This design was run with modified .lib files in place of the original ASAP7 PDK's. Gate delays, capacitances and power were changed (see the excerpt below), so these are not the results of the original ASAP7. The PDK's .lef, .gds and wire RC files are unchanged.

[src/rtl/bit_serial_alu_ctrl_if.sv]
// Request/response bundle of the bit-serial ALU sequencer: operands and opcode in,
// word-level result and flags out.
interface bit_serial_alu_ctrl_if #(
  parameter int WIDTH = 8
);
  logic             start;
  logic [2:0]       opcode;
  logic [WIDTH-1:0] a;
  logic [WIDTH-1:0] b;
  logic             carryin;
  logic             busy;
  logic             done;
  logic [WIDTH-1:0] result;
  logic             carryout;
  logic             zero;
  logic             greater;
  logic             err;

  modport master (
    output start, opcode, a, b, carryin,
    input  busy, done, result, carryout, zero, greater, err
  );

  modport slave (
    input  start, opcode, a, b, carryin,
    output busy, done, result, carryout, zero, greater, err
  );
endinterface

[src/rtl/bit_serial_alu_ctrl.sv]
// Runs a WIDTH-bit ADD/SUB/logic operation through an external 1-bit ALU, LSB first,
// one bit per clock, and assembles the word result plus carry, zero and a>b flags.
module bit_serial_alu_ctrl #(
  parameter int WIDTH = 8
) (
  input  logic                clk,
  input  logic                reset,
  bit_serial_alu_ctrl_if.slave bus,
  output logic [2:0]          alu_opcode,
  output logic                alu_input1,
  output logic                alu_input2,
  output logic                alu_carryin,
  input  logic                alu_out,
  input  logic                alu_carryout,
  input  logic                alu_flag2
);

  localparam int CW = $clog2(WIDTH);
  localparam logic [CW-1:0] LAST = CW'(WIDTH - 1);

  localparam logic [1:0] IDLE = 2'd0;
  localparam logic [1:0] RUN  = 2'd1;
  localparam logic [1:0] DONE = 2'd2;

  localparam logic [2:0] OP_NOR = 3'b101;

  logic [1:0]       state;
  logic [WIDTH-1:0] sa;
  logic [WIDTH-1:0] sb;
  logic [2:0]       op;
  logic             carry;
  logic [CW-1:0]    cnt;
  logic             gt;
  logic             nz;

  logic             arith;
  logic             gt_nxt;
  logic             nz_nxt;
  logic [WIDTH-1:0] res_nxt;

  assign alu_opcode  = op;
  assign alu_input1  = sa[0];
  assign alu_input2  = sb[0];
  assign alu_carryin = carry;

  // ADD (000) and SUB (001) are the only ops that propagate a carry/borrow.
  assign arith = (op[2:1] == 2'b00);

  // gt is decided by the most significant differing bit, which arrives last.
  always_comb begin
    gt_nxt  = gt;
    if (alu_flag2)
      gt_nxt = 1'b1;
    else if (!sa[0] && sb[0])
      gt_nxt = 1'b0;
    nz_nxt  = nz | alu_out;
    res_nxt = {alu_out, bus.result[WIDTH-1:1]};
  end

  always_ff @(posedge clk) begin
    if (reset) begin
      state        <= IDLE;
      sa           <= '0;
      sb           <= '0;
      op           <= '0;
      carry        <= 1'b0;
      cnt          <= '0;
      gt           <= 1'b0;
      nz           <= 1'b0;
      bus.busy     <= 1'b0;
      bus.done     <= 1'b0;
      bus.result   <= '0;
      bus.carryout <= 1'b0;
      bus.zero     <= 1'b0;
      bus.greater  <= 1'b0;
      bus.err      <= 1'b0;
    end else begin
      case (state)
        IDLE: begin
          if (bus.start) begin
            if (bus.opcode <= OP_NOR) begin
              sa         <= bus.a;
              sb         <= bus.b;
              op         <= bus.opcode;
              carry      <= (bus.opcode[2:1] == 2'b00) ? bus.carryin : 1'b0;
              cnt        <= '0;
              gt         <= 1'b0;
              nz         <= 1'b0;
              bus.result <= '0;
              bus.err    <= 1'b0;
              bus.busy   <= 1'b1;
              state      <= RUN;
            end else begin
              bus.result   <= '0;
              bus.carryout <= 1'b0;
              bus.greater  <= 1'b0;
              bus.zero     <= 1'b1;
              bus.err      <= 1'b1;
              bus.done     <= 1'b1;
              state        <= DONE;
            end
          end
        end

        RUN: begin
          sa         <= sa >> 1;
          sb         <= sb >> 1;
          bus.result <= res_nxt;
          gt         <= gt_nxt;
          nz         <= nz_nxt;
          if (arith)
            carry <= alu_carryout;
          cnt <= cnt + 1'b1;
          if (cnt == LAST) begin
            bus.busy     <= 1'b0;
            bus.done     <= 1'b1;
            bus.carryout <= arith ? alu_carryout : 1'b0;
            bus.zero     <= ~nz_nxt;
            bus.greater  <= gt_nxt;
            state        <= DONE;
          end
        end

        DONE: begin
          bus.done <= 1'b0;
          state    <= IDLE;
        end

        default: state <= IDLE;
      endcase
    end
  end

endmodule

[src/flat_wrapper.sv]
// flat-port wrapper written by rule: the top's interface ports become plain ports
module bit_serial_alu_ctrl_flat 
#(
  parameter int WIDTH = 8
)
  (clk, reset, alu_opcode, alu_input1, alu_input2, alu_carryin, alu_out, alu_carryout, alu_flag2, bus_start, bus_opcode, bus_a, bus_b, bus_carryin, bus_busy, bus_done, bus_result, bus_carryout, bus_zero, bus_greater, bus_err);
  bit_serial_alu_ctrl_if #(.WIDTH(WIDTH)) bus_i ();
  input  logic clk;
  input  logic reset;
  output logic [2:0] alu_opcode;
  output logic alu_input1;
  output logic alu_input2;
  output logic alu_carryin;
  input  logic alu_out;
  input  logic alu_carryout;
  input  logic alu_flag2;
  input wire logic [$bits(bus_i.start)-1:0] bus_start;
  input wire logic [$bits(bus_i.opcode)-1:0] bus_opcode;
  input wire logic [$bits(bus_i.a)-1:0] bus_a;
  input wire logic [$bits(bus_i.b)-1:0] bus_b;
  input wire logic [$bits(bus_i.carryin)-1:0] bus_carryin;
  output wire logic [$bits(bus_i.busy)-1:0] bus_busy;
  output wire logic [$bits(bus_i.done)-1:0] bus_done;
  output wire logic [$bits(bus_i.result)-1:0] bus_result;
  output wire logic [$bits(bus_i.carryout)-1:0] bus_carryout;
  output wire logic [$bits(bus_i.zero)-1:0] bus_zero;
  output wire logic [$bits(bus_i.greater)-1:0] bus_greater;
  output wire logic [$bits(bus_i.err)-1:0] bus_err;
  assign bus_i.start = bus_start;
  assign bus_i.opcode = bus_opcode;
  assign bus_i.a = bus_a;
  assign bus_i.b = bus_b;
  assign bus_i.carryin = bus_carryin;
  assign bus_busy = bus_i.busy;
  assign bus_done = bus_i.done;
  assign bus_result = bus_i.result;
  assign bus_carryout = bus_i.carryout;
  assign bus_zero = bus_i.zero;
  assign bus_greater = bus_i.greater;
  assign bus_err = bus_i.err;
  bit_serial_alu_ctrl #(.WIDTH(WIDTH)) u_core (.clk(clk), .reset(reset), .bus(bus_i), .alu_opcode(alu_opcode), .alu_input1(alu_input1), .alu_input2(alu_input2), .alu_carryin(alu_carryin), .alu_out(alu_out), .alu_carryout(alu_carryout), .alu_flag2(alu_flag2));
endmodule
[config.mk]
export PLATFORM = asap7
export DESIGN_NAME = bit_serial_alu_ctrl_flat
export DESIGN_NICKNAME = d
export VERILOG_FILES = /design/src/rtl/bit_serial_alu_ctrl_if.sv /design/src/rtl/bit_serial_alu_ctrl.sv /design/src/flat_wrapper.sv
export SDC_FILE = /design/constraint.sdc
export NUM_CORES = 1
export LEC_CHECK = 0
export ABC_AREA = 1
export BUFFER_PORTS_ARGS = -buffer_cell BUFx4_ASAP7_75t_R
export CORE_MARGIN = 2
export CORE_UTILIZATION = 50
export CORNER = WC
export CTS_CLUSTER_SIZE = 12
export DETAILED_ROUTE_END_ITERATION = 10
export GPL_TIMING_DRIVEN = 1
export PLACE_DENSITY = 0.74
export SYNTH_ARGS = -nofsm -noshare
export SYNTH_HDL_FRONTEND = slang
export SYNTH_SLANG_ARGS = --single-unit
export WC_NLDM_LIB_FILES = /design/modified/asap7sc7p5t_AO_RVT_SS_nldm_211120.lib /design/modified/asap7sc7p5t_INVBUF_RVT_SS_nldm_220122.lib /design/modified/asap7sc7p5t_OA_RVT_SS_nldm_211120.lib /design/modified/asap7sc7p5t_SIMPLE_RVT_SS_nldm_211120.lib /design/modified/asap7sc7p5t_SEQ_RVT_SS_nldm_220123.lib
[constraint.sdc]
# times in ps, capacitances in fF
create_clock -name clk -period 415 [get_ports clk]
set_input_delay 83 -clock clk [delete_from_list [all_inputs] [get_ports clk]]
set_output_delay 83 -clock clk [all_outputs]
set_load 5 [all_outputs]
[asap7_excerpts/config.mk]
# Excerpt of asap7/config.mk
# The design's config.mk overrides what is set with ?=.
export DONT_USE_CELLS          = *x1p*_ASAP7* *xp*_ASAP7*
export DONT_USE_CELLS          += SDF* ICG*
export IO_PLACER_H             ?= M4
export IO_PLACER_V             ?= M5
export PLACE_DENSITY ?= 0.60
export MIN_ROUTING_LAYER       ?= M2
export MIN_CLK_ROUTING_LAYER   ?= M4
export MAX_ROUTING_LAYER       ?= M7
[asap7_excerpts/tech.lef]
# Excerpt of asap7/lef/asap7_tech_1x_201209.lef
LAYER M2
  TYPE ROUTING ;
  DIRECTION HORIZONTAL ;
  WIDTH 0.018 ;
  PITCH 0.045 0.036 ;
END M2
LAYER M3
  TYPE ROUTING ;
  DIRECTION VERTICAL ;
  PITCH 0.036 ;
  WIDTH 0.018 ;
END M3
LAYER M4
  TYPE ROUTING ;
  DIRECTION HORIZONTAL ;
  PITCH 0.048 ;
  WIDTH 0.024 ;
END M4
LAYER M5
  TYPE ROUTING ;
  DIRECTION VERTICAL ;
  PITCH 0.048 ;
  WIDTH 0.024 ;
END M5
LAYER M6
  TYPE ROUTING ;
  DIRECTION HORIZONTAL ;
  PITCH 0.064 ;
  WIDTH 0.032 ;
END M6
LAYER M7
  TYPE ROUTING ;
  DIRECTION VERTICAL ;
  PITCH 0.064 ;
  WIDTH 0.032 ;
  TYPE ROUTING ;
  DIRECTION VERTICAL ;
END M7
# Excerpt of asap7/lef/asap7sc7p5t_28_R_1x_220121a.lef
SITE asap7sc7p5t
  CLASS CORE ;
  SIZE 0.054 BY 0.270 ;
END asap7sc7p5t
[asap7_excerpts/setRC.tcl]
# Excerpt of asap7/setRC.tcl
# kohm/um and fF/um, for estimates until the routed wires are extracted.
set_layer_rc -layer M2 -resistance 4.62311E-02 -capacitance 1.84542E-01
set_layer_rc -layer M3 -resistance 3.63251E-02 -capacitance 1.53955E-01
set_layer_rc -layer M4 -resistance 2.03083E-02 -capacitance 1.89434E-01
set_layer_rc -layer M5 -resistance 1.93005E-02 -capacitance 1.71593E-01
set_layer_rc -layer M6 -resistance 1.18619E-02 -capacitance 1.76146E-01
set_layer_rc -layer M7 -resistance 1.25311E-02 -capacitance 1.47030E-01
set_wire_rc -signal -resistance 3.23151E-02 -capacitance 1.73323E-01
set_wire_rc -clock -resistance 5.13971E-02 -capacitance 1.44549E-01
[asap7_excerpts/modified/cells.lib]
/* Modified .lib (not the original ASAP7 values) */
/* An excerpt, not the whole library; the values are the modified ones that the flow read. It holds,
   for a selection of cell families, the type with the most total area after synthesis (run 1). It
   also covers part of the worst setup path after synthesis (run 1). Delay tables are given for some
   arcs of that path, cut to the rows and columns near its slews and loads. The other tables are
   samples, cut to their first index points. Units and nominal conditions, the same in each file,
   are given once. Everything else is left out. */
/* /design/modified/asap7sc7p5t_AO_RVT_SS_nldm_211120.lib (modified) */
library (asap7sc7p5t_AO_RVT_SS_nldm_211120) {
  delay_model : table_lookup;
  capacitive_load_unit (1,ff);
  leakage_power_unit : "1pW";
  time_unit : "1ps";
  voltage_unit : "1V";
  nom_voltage : 0.63;
  lu_table_template (delay_template_7x7_x1) {
    variable_1 : input_net_transition;
    variable_2 : total_output_net_capacitance;
  }
  cell (AO21x1_ASAP7_75t_R) {
    area : 0.08748;
    pin (Y) {
      direction : output;
      function : "(A1 * A2) + (B)";
      max_capacitance : 46.08;
      timing () {
        related_pin : "A1";
        timing_sense : positive_unate;
        timing_type : combinational;
        cell_fall (delay_template_7x7_x1) {
          index_1 ("10, 20");
          index_2 ("0.72, 1.44, 2.88, 5.76");
          values ( \
            "30.7376, 35.3616, 43.1931, 57.59", \
            "33.6116, 38.1803, 46.0415, 60.3942" \
          );
        }
      }
    }
    pin (A1) {
      direction : input;
      capacitance : 0.360154;
      rise_capacitance : 0.360154;
      fall_capacitance : 0.354942;
    }
    pin (A2) {
      direction : input;
      capacitance : 0.369776;
      rise_capacitance : 0.36961;
      fall_capacitance : 0.369776;
    }
    pin (B) {
      direction : input;
      capacitance : 0.370399;
      rise_capacitance : 0.367739;
      fall_capacitance : 0.370399;
    }
  }
  cell (AOI21x1_ASAP7_75t_R) {
    area : 0.11664;
    leakage_power () {
      value : 1175.7;
    }
    pin (Y) {
      direction : output;
      function : "(!A1 * !B) + (!A2 * !B)";
      max_capacitance : 23.04;
    }
    pin (A1) {
      direction : input;
      capacitance : 0.720615;
      rise_capacitance : 0.714567;
      fall_capacitance : 0.720615;
    }
    pin (A2) {
      direction : input;
      capacitance : 0.619746;
      rise_capacitance : 0.619746;
      fall_capacitance : 0.618172;
    }
    pin (B) {
      direction : input;
      capacitance : 0.746445;
      rise_capacitance : 0.746445;
      fall_capacitance : 0.744968;
    }
  }
}
/* /design/modified/asap7sc7p5t_INVBUF_RVT_SS_nldm_220122.lib (modified) */
library (asap7sc7p5t_INVBUF_RVT_SS_nldm_211120) {
  lu_table_template (delay_template_7x7_x1) {
    variable_1 : input_net_transition;
    variable_2 : total_output_net_capacitance;
  }
  cell (BUFx6f_ASAP7_75t_R) {
    area : 0.1458;
    leakage_power () {
      value : 2998.59;
    }
    pin (Y) {
      direction : output;
      function : "A";
      max_capacitance : 184.32;
      timing () {
        related_pin : "A";
        timing_sense : positive_unate;
        timing_type : combinational;
        cell_fall (delay_template_7x7_x1) {
          index_1 ("10, 20, 40");
          index_2 ("2.88, 5.76");
          values ( \
            "19.7536, 22.3416", \
            "22.4704, 25.1102", \
            "27.8373, 30.495" \
          );
        }
      }
    }
    pin (A) {
      direction : input;
      capacitance : 0.805853;
      rise_capacitance : 0.805853;
      fall_capacitance : 0.804974;
    }
  }
  cell (INVx1_ASAP7_75t_R) {
    area : 0.04374;
    leakage_power () {
      value : 487.939;
    }
    pin (Y) {
      direction : output;
      function : "!A";
      max_capacitance : 46.08;
    }
    pin (A) {
      direction : input;
      capacitance : 0.387773;
      rise_capacitance : 0.387773;
      fall_capacitance : 0.387335;
    }
  }
  cell (INVx2_ASAP7_75t_R) {
    area : 0.05832;
    pin (Y) {
      direction : output;
      function : "!A";
      max_capacitance : 92.16;
      timing () {
        related_pin : "A";
        timing_sense : negative_unate;
        timing_type : combinational;
        cell_fall (delay_template_7x7_x1) {
          index_1 ("40, 80");
          index_2 ("1.44, 2.88, 5.76");
          values ( \
            "16.0621, 21.4626, 29.6195", \
            "21.6826, 29.357, 40.7081" \
          );
        }
      }
    }
    pin (A) {
      direction : input;
      capacitance : 0.743271;
      rise_capacitance : 0.743271;
      fall_capacitance : 0.742126;
    }
  }
}
/* /design/modified/asap7sc7p5t_OA_RVT_SS_nldm_211120.lib (modified) */
library (asap7sc7p5t_OA_RVT_SS_nldm_211120) {
  lu_table_template (delay_template_7x7_x1) {
    variable_1 : input_net_transition;
    variable_2 : total_output_net_capacitance;
  }
  cell (OAI21x1_ASAP7_75t_R) {
    area : 0.11664;
    leakage_power () {
      value : 1775.57;
    }
    pin (Y) {
      direction : output;
      function : "(!A1 * !A2) + (!B)";
      max_capacitance : 46.08;
      timing () {
        related_pin : "A1";
        timing_sense : negative_unate;
        timing_type : combinational;
        cell_rise (delay_template_7x7_x1) {
          index_1 ("5, 10");
          index_2 ("0.72, 1.44, 2.88");
          values ( \
            "19.3435, 25.329, 37.1163", \
            "21.1493, 27.1064, 38.9784" \
          );
        }
      }
    }
    pin (A1) {
      direction : input;
      capacitance : 0.884286;
      rise_capacitance : 0.884286;
      fall_capacitance : 0.875893;
    }
    pin (A2) {
      direction : input;
      capacitance : 0.751956;
      rise_capacitance : 0.751956;
      fall_capacitance : 0.750349;
    }
    pin (B) {
      direction : input;
      capacitance : 1.0041;
      rise_capacitance : 1.00331;
      fall_capacitance : 1.0041;
    }
  }
}
/* /design/modified/asap7sc7p5t_SIMPLE_RVT_SS_nldm_211120.lib (modified) */
library (asap7sc7p5t_SIMPLE_RVT_SS_nldm_211120) {
  lu_table_template (delay_template_7x7_x1) {
    variable_1 : input_net_transition;
    variable_2 : total_output_net_capacitance;
  }
  power_lut_template (power_template_7x7_x1) {
    variable_1 : input_transition_time;
    variable_2 : total_output_net_capacitance;
  }
  cell (AND3x1_ASAP7_75t_R) {
    area : 0.08748;
    leakage_power () {
      value : 1251.47;
    }
    pin (Y) {
      direction : output;
      function : "(A * B * C)";
      max_capacitance : 46.08;
      timing () {
        related_pin : "A";
        timing_sense : positive_unate;
        timing_type : combinational;
        cell_rise (delay_template_7x7_x1) {
          index_1 ("5, 10, 20");
          index_2 ("0.72, 1.44, 2.88");
          values ( \
            "30.7448, 36.3378, 46.0407", \
            "31.9054, 37.4653, 47.196", \
            "34.5656, 40.1419, 49.8657" \
          );
        }
      }
    }
    pin (A) {
      direction : input;
      capacitance : 0.548668;
      rise_capacitance : 0.547046;
      fall_capacitance : 0.548668;
    }
    pin (B) {
      direction : input;
      capacitance : 0.511133;
      rise_capacitance : 0.511133;
      fall_capacitance : 0.501984;
    }
    pin (C) {
      direction : input;
      capacitance : 0.510343;
      rise_capacitance : 0.510343;
      fall_capacitance : 0.499426;
    }
  }
  cell (NAND2x1_ASAP7_75t_R) {
    area : 0.08748;
    leakage_power () {
      value : 469.154;
    }
    pin (Y) {
      direction : output;
      function : "(!A) + (!B)";
      max_capacitance : 46.08;
      internal_power () {
        related_pin : "B";
        rise_power (power_template_7x7_x1) {
          index_1 ("5, 10");
          index_2 ("0.72, 1.44");
          values ( \
            "0.283346, 0.292209", \
            "0.271709, 0.282806" \
          );
        }
      }
    }
    pin (A) {
      direction : input;
      capacitance : 0.702923;
      rise_capacitance : 0.702923;
      fall_capacitance : 0.678239;
    }
    pin (B) {
      direction : input;
      capacitance : 0.702577;
      rise_capacitance : 0.702508;
      fall_capacitance : 0.702577;
    }
  }
  cell (NAND2x2_ASAP7_75t_R) {
    area : 0.1458;
    pin (Y) {
      direction : output;
      function : "(!A) + (!B)";
      max_capacitance : 92.16;
      timing () {
        related_pin : "A";
        timing_sense : negative_unate;
        timing_type : combinational;
        cell_fall (delay_template_7x7_x1) {
          index_1 ("40, 80, 160");
          index_2 ("2.88, 5.76, 11.52");
          values ( \
            "18.0396, 23.9336, 34.3403", \
            "23.0368, 30.3402, 42.4556", \
            "29.3915, 39.098, 54.7266" \
          );
        }
      }
    }
    pin (A) {
      direction : input;
      capacitance : 1.36133;
      rise_capacitance : 1.36133;
      fall_capacitance : 1.31505;
    }
    pin (B) {
      direction : input;
      capacitance : 1.45232;
      rise_capacitance : 1.45232;
      fall_capacitance : 1.45057;
    }
  }
  cell (NOR2x1_ASAP7_75t_R) {
    area : 0.08748;
    leakage_power () {
      value : 1122.6;
    }
    pin (Y) {
      direction : output;
      function : "(!A * !B)";
      max_capacitance : 46.08;
      internal_power () {
        related_pin : "B";
        rise_power (power_template_7x7_x1) {
          index_1 ("5, 10");
          index_2 ("0.72, 1.44, 2.88");
          values ( \
            "0.216666, 0.219819, 0.221551", \
            "0.210857, 0.214639, 0.217804" \
          );
        }
      }
    }
    pin (A) {
      direction : input;
      capacitance : 0.82738;
      rise_capacitance : 0.803521;
      fall_capacitance : 0.82738;
    }
    pin (B) {
      direction : input;
      capacitance : 0.840976;
      rise_capacitance : 0.840976;
      fall_capacitance : 0.839459;
    }
  }
  cell (NOR2x2_ASAP7_75t_R) {
    area : 0.1458;
    pin (Y) {
      direction : output;
      function : "(!A * !B)";
      max_capacitance : 92.16;
      timing () {
        related_pin : "B";
        timing_sense : negative_unate;
        timing_type : combinational;
        cell_rise (delay_template_7x7_x1) {
          index_1 ("20, 40");
          index_2 ("1.44, 2.88");
          values ( \
            "15.3439, 19.7619", \
            "19.0833, 24.9107" \
          );
        }
      }
    }
    pin (A) {
      direction : input;
      capacitance : 1.59291;
      rise_capacitance : 1.54752;
      fall_capacitance : 1.59291;
    }
    pin (B) {
      direction : input;
      capacitance : 1.69595;
      rise_capacitance : 1.69595;
      fall_capacitance : 1.69374;
    }
  }
}
/* /design/modified/asap7sc7p5t_SEQ_RVT_SS_nldm_220123.lib (modified) */
library (asap7sc7p5t_SEQ_RVT_SS_nldm_220123) {
  lu_table_template (delay_template_7x7) {
    variable_1 : input_net_transition;
    variable_2 : total_output_net_capacitance;
  }
  power_lut_template (passive_power_template_7x1) {
    variable_1 : input_transition_time;
  }
  cell (DFFHQNx1_ASAP7_75t_R) {
    area : 0.2916;
    leakage_power () {
      value : 2392.66;
    }
    pin (QN) {
      direction : output;
      function : "IQN";
      max_capacitance : 46.08;
      timing () {
        related_pin : "CLK";
        timing_sense : non_unate;
        timing_type : rising_edge;
        cell_rise (delay_template_7x7) {
          index_1 ("5, 10, 20");
          index_2 ("2.88, 5.76, 11.52");
          values ( \
            "78.3612, 96.939, 130.378", \
            "79.952, 98.5266, 131.968", \
            "83.1821, 101.764, 135.199" \
          );
        }
      }
    }
    pin (CLK) {
      direction : input;
      capacitance : 0.334978;
      rise_capacitance : 0.334925;
      fall_capacitance : 0.334978;
      internal_power () {
        when : "(!D * !QN)";
        fall_power (passive_power_template_7x1) {
          index_1 ("5, 10");
          values ( \
            "0.789778, 0.786098" \
          );
        }
      }
    }
    pin (D) {
      direction : input;
      capacitance : 0.393545;
      rise_capacitance : 0.393545;
      fall_capacitance : 0.388993;
    }
    ff (IQN,IQNN) {
      clocked_on : "CLK";
      next_state : "!D";
    }
  }
}
(results with the modified .lib)
-- Use of the excerpt's cells after synthesis (run 1)
- instances and area (cell ; count ; area of all instances (µm²)):
    DFFHQNx1 ; 41 ; 11.956
    NAND2x1 ; 33 ; 2.887
    NOR2x1 ; 29 ; 2.537
    AOI21x1 ; 19 ; 2.216
    NOR2x2 ; 13 ; 1.895
    AO21x1 ; 17 ; 1.487
    INVx1 ; 33 ; 1.443
    BUFx6f ; 5 ; 0.729
    NAND2x2 ; 4 ; 0.583
    OAI21x1 ; 5 ; 0.583
    AND3x1 ; 3 ; 0.262
    INVx2 ; 4 ; 0.233
    other types (6) ; 38 ; 5.424
    all cells ; 244 ; 32.236

-- Worst setup path after synthesis (run 1), arc by arc
No wires, ideal clock.
- path type: reg-to-reg
- launch clock arrival: 0.0 ps
- arcs (cell ; timing arc ; edges ; input slew (ps) ; load capacitance (fF) ; cell delay (ps)):
    DFFHQNx1 ; CLK -> QN ; rise -> rise ; 0.0 ; 4.40 ; 86.6
    INVx2 ; A -> Y ; rise -> fall ; 69.6 ; 1.49 ; 20.5
    AOI21x1 ; B -> Y ; fall -> rise ; 21.7 ; 3.69 ; 38.8
    NAND2x2 ; A -> Y ; rise -> fall ; 62.4 ; 3.87 ; 23.1
    BUFx6f ; A -> Y ; fall -> fall ; 24.2 ; 5.26 ; 25.8
    AO21x1 ; A1 -> Y ; fall -> fall ; 12.7 ; 1.69 ; 37.5
    NOR2x2 ; B -> Y ; fall -> rise ; 24.3 ; 0.39 ; 12.7
- arrival: 245.0 ps
- required time: 389.5 ps
- path slack: 144.5 ps

(results with the modified .lib)
==> metrics.md, run 1 <==
| Metric | Value |
|---|---|
| Status | `finished, final reports clean` |
| Detailed-route via count | `2004` |
| Min-delay worst type | `input pin to register` |
| Syn-to-layout area delta | `18.5%` |
| Clock Pin Slew Worst Setup and Hold Paths | `37 ps` |
| Ys Warns | `1` |
| Clock Path Buffers | `2` |
| Peak fanout along the critical path | `19` |
| Synth Register Bits | `41` |
| Global-route wire length before repair | `903 um` |
| CTS Hold Bufs | `0` |
| Worst-Margin Slew | `108 ps` |
| Largest cells by area after synthesis | `DFFHQNx1 (37%), NAND2x1 (9.0%), NOR2x1 (7.9%)` |
| Vias in the first global route | `1978` |
| Reg-to-reg slack, setup | `99 ps` |
| Input/output buffers | `45` |
| Worst Path Arrival | `355 ps` |
| Setup TNS | `0 ps` |
| Cts repair resizes | `0` |
| R2R Path Start | `u_core.state[1]` |
| Endpoint type of the worst setup path | `register` |
| Worst IR drop on VDD | `1560 uV` |
| Congestion Overflow GR | `0` |
| Largest net degree at the start of global routing | `35` |
| Leakage | `292 nW` |
| Routed M3 length | `241 um` |
| Gr usage total | `4.65%` |
| Worst Hold Depth | `3` |
| DRT M2 WL | `207 um` |
| Die height | `12.0 um` |
| Number of fill cells | `358` |
| Routed WL | `521 um` |
| Period utilization | `76.3%` |
| CTS Sinks | `41` |
| Critical path startpoint category | `register` |
| Area post-placement | `37.6 sq um` |
| Seq pwr share | `63.8%` |
| GP Congestion | `0.521` |
| Top_reg_cell synth | `DFFHQNx1` |
| M4 WL post-DR | `32 um` |
| Hold slack | `56.4 ps` |
| FF-to-FF path depth | `6` |
| Hold endpoint | `u_core.sa[7]` |
| Drt first pass iters | `3` |
| Worst-Skew Late Latency | `56 ps` |
| Fin. Hold Viols | `0` |
| Switching power | `62.5 uW` |
| Max layer used | `M5` |
| Min-Delay Startpoint | `bus_a[7]` |
| Vias per cell | `5.81` |
| Final setup viols | `0` |
| Post-CTS setup buffers | `0` |
| Nets | `312` |
| Synth top cells by count | `DFFHQNx1 (41), INVx1 (33), NAND2x1 (33), NOR2x1 (29), AOI21x1 (19)` |
| Layout cell share with drive strength beyond 1 | `27.2%` |
| Clk_skew | `4.97 ps` |
| ANT nets after route | `0` |
| HPWL Detailed | `410 um` |
| Top-count cell post-synth | `DFFHQNx1` |
| Crit Path Category | `register to register` |
| Post-Syn Instances | `244` |
| Ant diodes | `0` |
| Wire length per cell | `1.51 um` |
| Slew headroom | `66.3%` |
| Post-route DRC | `0` |
| Register area share after synthesis | `37.1%` |
| Die X | `12.0 um` |
| Worst Path Required | `454 ps` |
| Synth Area per Inst | `0.132 sq um` |
| CTS Buf Count | `5` |
| CTS H-tree lvls | `2` |
| Root buf cell | `BUFx2` |
| Placed cells | `337` |
| Power per Cell Area | `7600 nW/um^2` |
| Syn_nets | `270` |
| Cell taking the most area after synthesis | `DFFHQNx1` |
| Final cell count without fillers | `345` |
| Pins Over Slew Limit | `0` |
| Starting Density | `51.9%` |
| Post-Syn Area | `32.2 sq um` |
| TritonCTS clock tree | `built` |
| Min cycle time layout | `316 ps` |
| Synth async-reset ratio | `0%` |
| Clock power frac | `14.0%` |
| Netlist cell types | `18` |
| Sw frac | `21.5%` |
| # rows | `29` |
| Synth top area share | `37.1%` |
| Gate power share | `22.2%` |
| Reg2Reg Capture Point | `u_core.sa[3]` |
| Top Ports | `46` |
| Pint | `228 uW` |
| Die ar. | `145 sq um` |
| RSZ-0062 raised after global routing | `no` |
| Core Box Area | `62.2 sq um` |
| Number of max-cap violations | `0` |
| F_max | `3160 MHz` |
| DRT iter0 DRCs | `59` |
| Post-Layout Inst Area | `38.2 sq um` |
==> layout make-up <==
| type | count | area, sq um | area share (%) |
|---|---|---|---|
| inverter | 39 | 1.82 | 4.77 |
| clock buffer | 7 | 0.554 | 1.45 |
| sequential | 41 | 12.0 | 31.3 |
| timing repair buffer | 47 | 4.88 | 12.8 |
| multi-input combinational | 152 | 17.2 | 45.1 |
| tap | 58 | 1.69 | 4.43 |
| clock inverter | 1 | 0.0875 | 0.229 |
==> cells by family after synthesis <==
| family | Yosys count | share of synthesized area (%) |
|---|---|---|
| AOI/OAI and AO/OA | 61 | 23.6 |
| buffers and inverters | 51 | 9.50 |
| DFF | 41 | 37.1 |
| and+or+nand+nor | 91 | 29.8 |
==> critical path, cell delays in order, from the launching register on <==
cell,delay (ps)
DFFHQNx1,100
INVx2,22
AOI21x1,46
NAND2x2,38
BUFx6f,36
AO21x1,41
NOR2x2,13
==> power groups by stage <==
stage	logic, mW	registers [mW]	clock network (mW)
after detailed placement	0.0652	0.192	0
after global placement	0.0647	0.192	0
final	0.0645	0.185	0.0407
after global routing	0.0685	0.185	0.0447
after floorplan	0.0547	0.191	0
after CTS	0.0654	0.185	0.0416
==> routing by layer <==
layer	GRT usage, %	vias up
M1	-	858
M2	9.81	1035
M3	8.66	75
M4	1.67	36
M5	2.66	0
M6	0	0
M7	0	-
==> flip-flops by register name, summed over array words and instances, names as in the netlist <==
register             count
u_core.alu_carryin       1
u_core.alu_opcode        3
u_core.bus.busy          1
u_core.bus.carryout      1
u_core.bus.done          1
u_core.bus.err           1
u_core.bus.greater       1
u_core.bus.result        8
u_core.bus.zero          1
u_core.cnt               3
u_core.gt                1
u_core.nz                1
u_core.sa                8
u_core.sb                8
u_core.state             2
==> worst max-delay path by stage <==
stage                     slack [ps]       endpoint       startpoint
after floorplan                  145   u_core.sa[4]  u_core.state[1]
after global placement            85   u_core.sa[3]    bus_opcode[1]
after detailed placement          83  u_core.cnt[0]        bus_start
after CTS                         98   u_core.sa[3]  u_core.state[1]
after global routing              83   u_core.sa[6]  u_core.state[1]
final                             99   u_core.sa[3]  u_core.state[1]
==> stage by stage <==
step	utilization (%)	power, mW	worst slack, ps
final	61.5	0.290	98.5
after global routing	61.5	0.299	83.0
after CTS	61.5	0.292	98.2
after detailed placement	60.5	0.257	82.6
after global placement	60.5	0.256	85.4
after floorplan	-	0.245	145
==> layout by cell type (no fill, tap or decap), drive strengths merged <==
master / instances
AND3: 3
AO21: 17
AOI21: 19
AOI211: 12
AOI22: 7
AOI221: 1
BUF: 54
DFFHQN: 41
INV: 40
NAND2: 37
NAND3: 9
NOR2: 42
OAI21: 5
Power figures use the tool's default switching activity.
==> run 2, diff against run 1 <==
==> constraint.sdc (replaced) <==
# times in ps, capacitances in fF
create_clock -name clk -period 326 [get_ports clk]
set_input_delay 65.2 -clock clk [delete_from_list [all_inputs] [get_ports clk]]
set_output_delay 65.2 -clock clk [all_outputs]
set_load 5 [all_outputs]
(results with the modified .lib)
==> metrics.md, run 2 (synthesis gave the netlist of run 1 again) <==
| Metric | Value |
|---|---|
| Input/output buffers | `45 (unchanged)` |
| Die ar. | `145 sq um (unchanged)` |
| Syn-to-layout area delta | `20.4%` |
| Gr usage total | `4.77% (+0.12 points)` |
| Final WS setup | `23.1 ps (-75.4 ps)` |
| DRT iter0 DRCs | `66 (+12%)` |
| M3 global-route usage | `8.33% (-0.33 points)` |
| Worst-Skew Late Latency | `57 ps (about the same)` |
| Die height | `12.0 um (unchanged)` |
| Routed WL | `538 um (+3.3%)` |
| Power per Cell Area | `9620 nW/um^2 (+27%)` |
| Largest registers | `u_core.bus.result (8), u_core.sa (8), u_core.sb (8)` |
| Sw frac | `21.7% (+0.15 points)` |
| Global-route wire length before repair | `920 um (+1.9%)` |
| Endpoint type of the worst setup path | `register` |
| Pint | `292 uW (+28%)` |
| CTS Hold Bufs | `0 (unchanged)` |
| Die X | `12.0 um (unchanged)` |
| Vias per cell | `5.91 (+1.7%)` |
| Worst Hold Depth | `3 (unchanged)` |
| Detailed-route via count | `2062 (+2.9%)` |
| Vias in the first global route | `1989 (+0.56%)` |
| Clock power frac | `14.1% (about the same)` |
| Place WS | `23.6 ps (-59.0 ps)` |
| Clock Path Buffers | `2 (unchanged)` |
| Nets | `316 (+1.3%)` |
| Leakage | `299 nW (+2.5%)` |
| Ant diodes | `0 (unchanged)` |
| Largest net degree at the start of global routing | `34 (-2.9%)` |
| CTS Sinks | `41 (unchanged)` |
| Period utilization | `92.9% (+17 points)` |
| Number of max-cap violations | `0 (unchanged)` |
| Gate power share | `22.8% (+0.6 points)` |
| Crit path capture | `u_core.sb[1]` |
| Congestion Overflow GR | `0 (unchanged)` |
| Pins Over Slew Limit | `0 (unchanged)` |
| Worst Path Required | `364 ps (-89 ps)` |
| Setup crit start | `u_core.state[0]` |
| Drt first pass iters | `2 (-1)` |
| Final setup viols | `0 (unchanged)` |
| Most used routing layer | `M2` |
| Layout cell share with drive strength beyond 1 | `28.2% (+1.0 points)` |
| Clock Pin Slew Worst Setup and Hold Paths | `41 ps (+3 ps)` |
| CTS H-tree lvls | `2 (unchanged)` |
| # rows | `29 (unchanged)` |
| ANT nets after route | `0 (unchanged)` |
| Min-delay worst type | `input pin to register` |
| Seq pwr share | `63.1% (-0.7 points)` |
| Worst IR drop on VDD | `2230 uV (+43%)` |
| CTS Buf Count | `5 (unchanged)` |
| Worst Path Arrival | `341 ps (-14 ps)` |
| Root buf cell | `BUFx2` |
| Starting Density | `51.9% (unchanged)` |
| Min cycle time layout | `303 ps (-13.6 ps)` |
| Number of fill cells | `378 (+5.6%)` |
| Switching power | `80.9 uW (+29%)` |
| Slew headroom | `65.4% (-0.97 points)` |
| Grt M4 use | `1.30% (-0.38 points)` |
| Peak fanout along the critical path | `29 (+10)` |
| Reg2Reg Capture Point | `u_core.sb[1]` |
| Clk_skew | `6.46 ps (+1.49 ps)` |
| Post-CTS setup buffers | `0 (unchanged)` |
| HPWL Detailed | `423 um (+3.3%)` |
| Fraction of M2 tracks used by global routing | `10.5% (+0.73 points)` |
| TritonCTS clock tree | `built` |
| Fin. Hold Viols | `0 (unchanged)` |
| Min-Delay Startpoint | `bus_a[7]` |
| Commonest non-fill, non-tap cells in the layout | `BUFx4 (45), DFFHQNx1 (41), INVx1 (33), NAND2x1 (33), NOR2x1 (29)` |
| Wire length per cell | `1.54 um (+2.1%)` |
| Reg-to-reg slack, setup | `23 ps (-75 ps)` |
| Setup TNS | `0 ps (unchanged)` |
| Commonest non-fill, non-tap cell in the layout | `BUFx4` |
| Post-route DRC | `0 (unchanged)` |
| GP Congestion | `0.506 (-2.9%)` |
| Cts repair resizes | `0 (unchanged)` |
| Worst-Margin Slew | `111 ps (+3.12 ps)` |
| R2R Path Start | `u_core.state[0]` |
| Crit Path Category | `register to register` |
| Critical path startpoint category | `register` |
| FF-to-FF path depth | `7 (+1)` |
| RSZ-0062 raised after global routing | `no` |
| Core Box Area | `62.2 sq um (unchanged)` |
| Top Ports | `46 (unchanged)` |
| Status | `finished, final reports clean` |
| F_max | `3300 MHz (+4.5%)` |
-- run 2: cell count changes in the layout (fill, tap and decap cells not counted) --
cell    previous run  this run
BUFx6f             2         6
-- run 2: area by class of cell --
| class | instances | area, sq um | share of cell area (%) |
|---|---|---|---|
| Sequential cell | 41 | 12.0 | 30.8 |
| Multi-Input combinational cell | 152 | 17.2 | 44.4 |
| Clock inverter | 1 | 0.0875 | 0.225 |
| Inverter | 39 | 1.82 | 4.70 |
| Tap cell | 58 | 1.69 | 4.36 |
| Timing Repair Buffer | 51 | 5.47 | 14.1 |
| Clock buffer | 7 | 0.554 | 1.43 |
-- run 2: how the worst min path moves through the flow --
stage	to	slack (ps)
2_1_floorplan	u_core.cnt[2]	62
3_3_place_gp	u_core.cnt[2]	64
3_5_place_dp	u_core.cnt[2]	65
4_1_cts	u_core.sa[7]	37
5_1_grt	u_core.sa[7]	32
6_report	u_core.sa[7]	37
-- run 2: power by group through the flow --
stage | sequential (mW) | combinational (mW) | clock (mW)
CTS | 0.236 | 0.0861 | 0.0535
finish | 0.236 | 0.0851 | 0.0527
global placement | 0.244 | 0.0853 | 0
floorplan | 0.243 | 0.0696 | 0
detailed placement | 0.244 | 0.0859 | 0
global route | 0.236 | 0.0900 | 0.0574
-- run 2: critical path, stage by stage (launching register included) --
cell	delay [ps]
DFFHQNx1	100
NAND2x2	33
INVx3	19
NAND2x2	19
NAND2x2	16
BUFx6f	30
AO21x1	46
NOR2x2	14
-- run 2: routing by layer --
layer | routed length, um | vias up
M5 | 49 | 0
M7 | 0 | -
M2 | 223 | 1085
M6 | 0 | 0
M3 | 235 | 75
M1 | - | 866
M4 | 31 | 36
-- run 2: stage by stage --
step	cells	area [sq um]	util (%)	hold WS (ps)	power (mW)
after floorplan	244	32.2	-	62.1	0.312
after global placement	341	38.2	61.4	63.8	0.329
after detailed placement	341	38.2	61.4	64.6	0.330
after CTS	349	38.8	62.4	36.5	0.375
after global routing	349	38.8	62.4	32.1	0.383
final	349	38.8	62.4	37.1	0.373
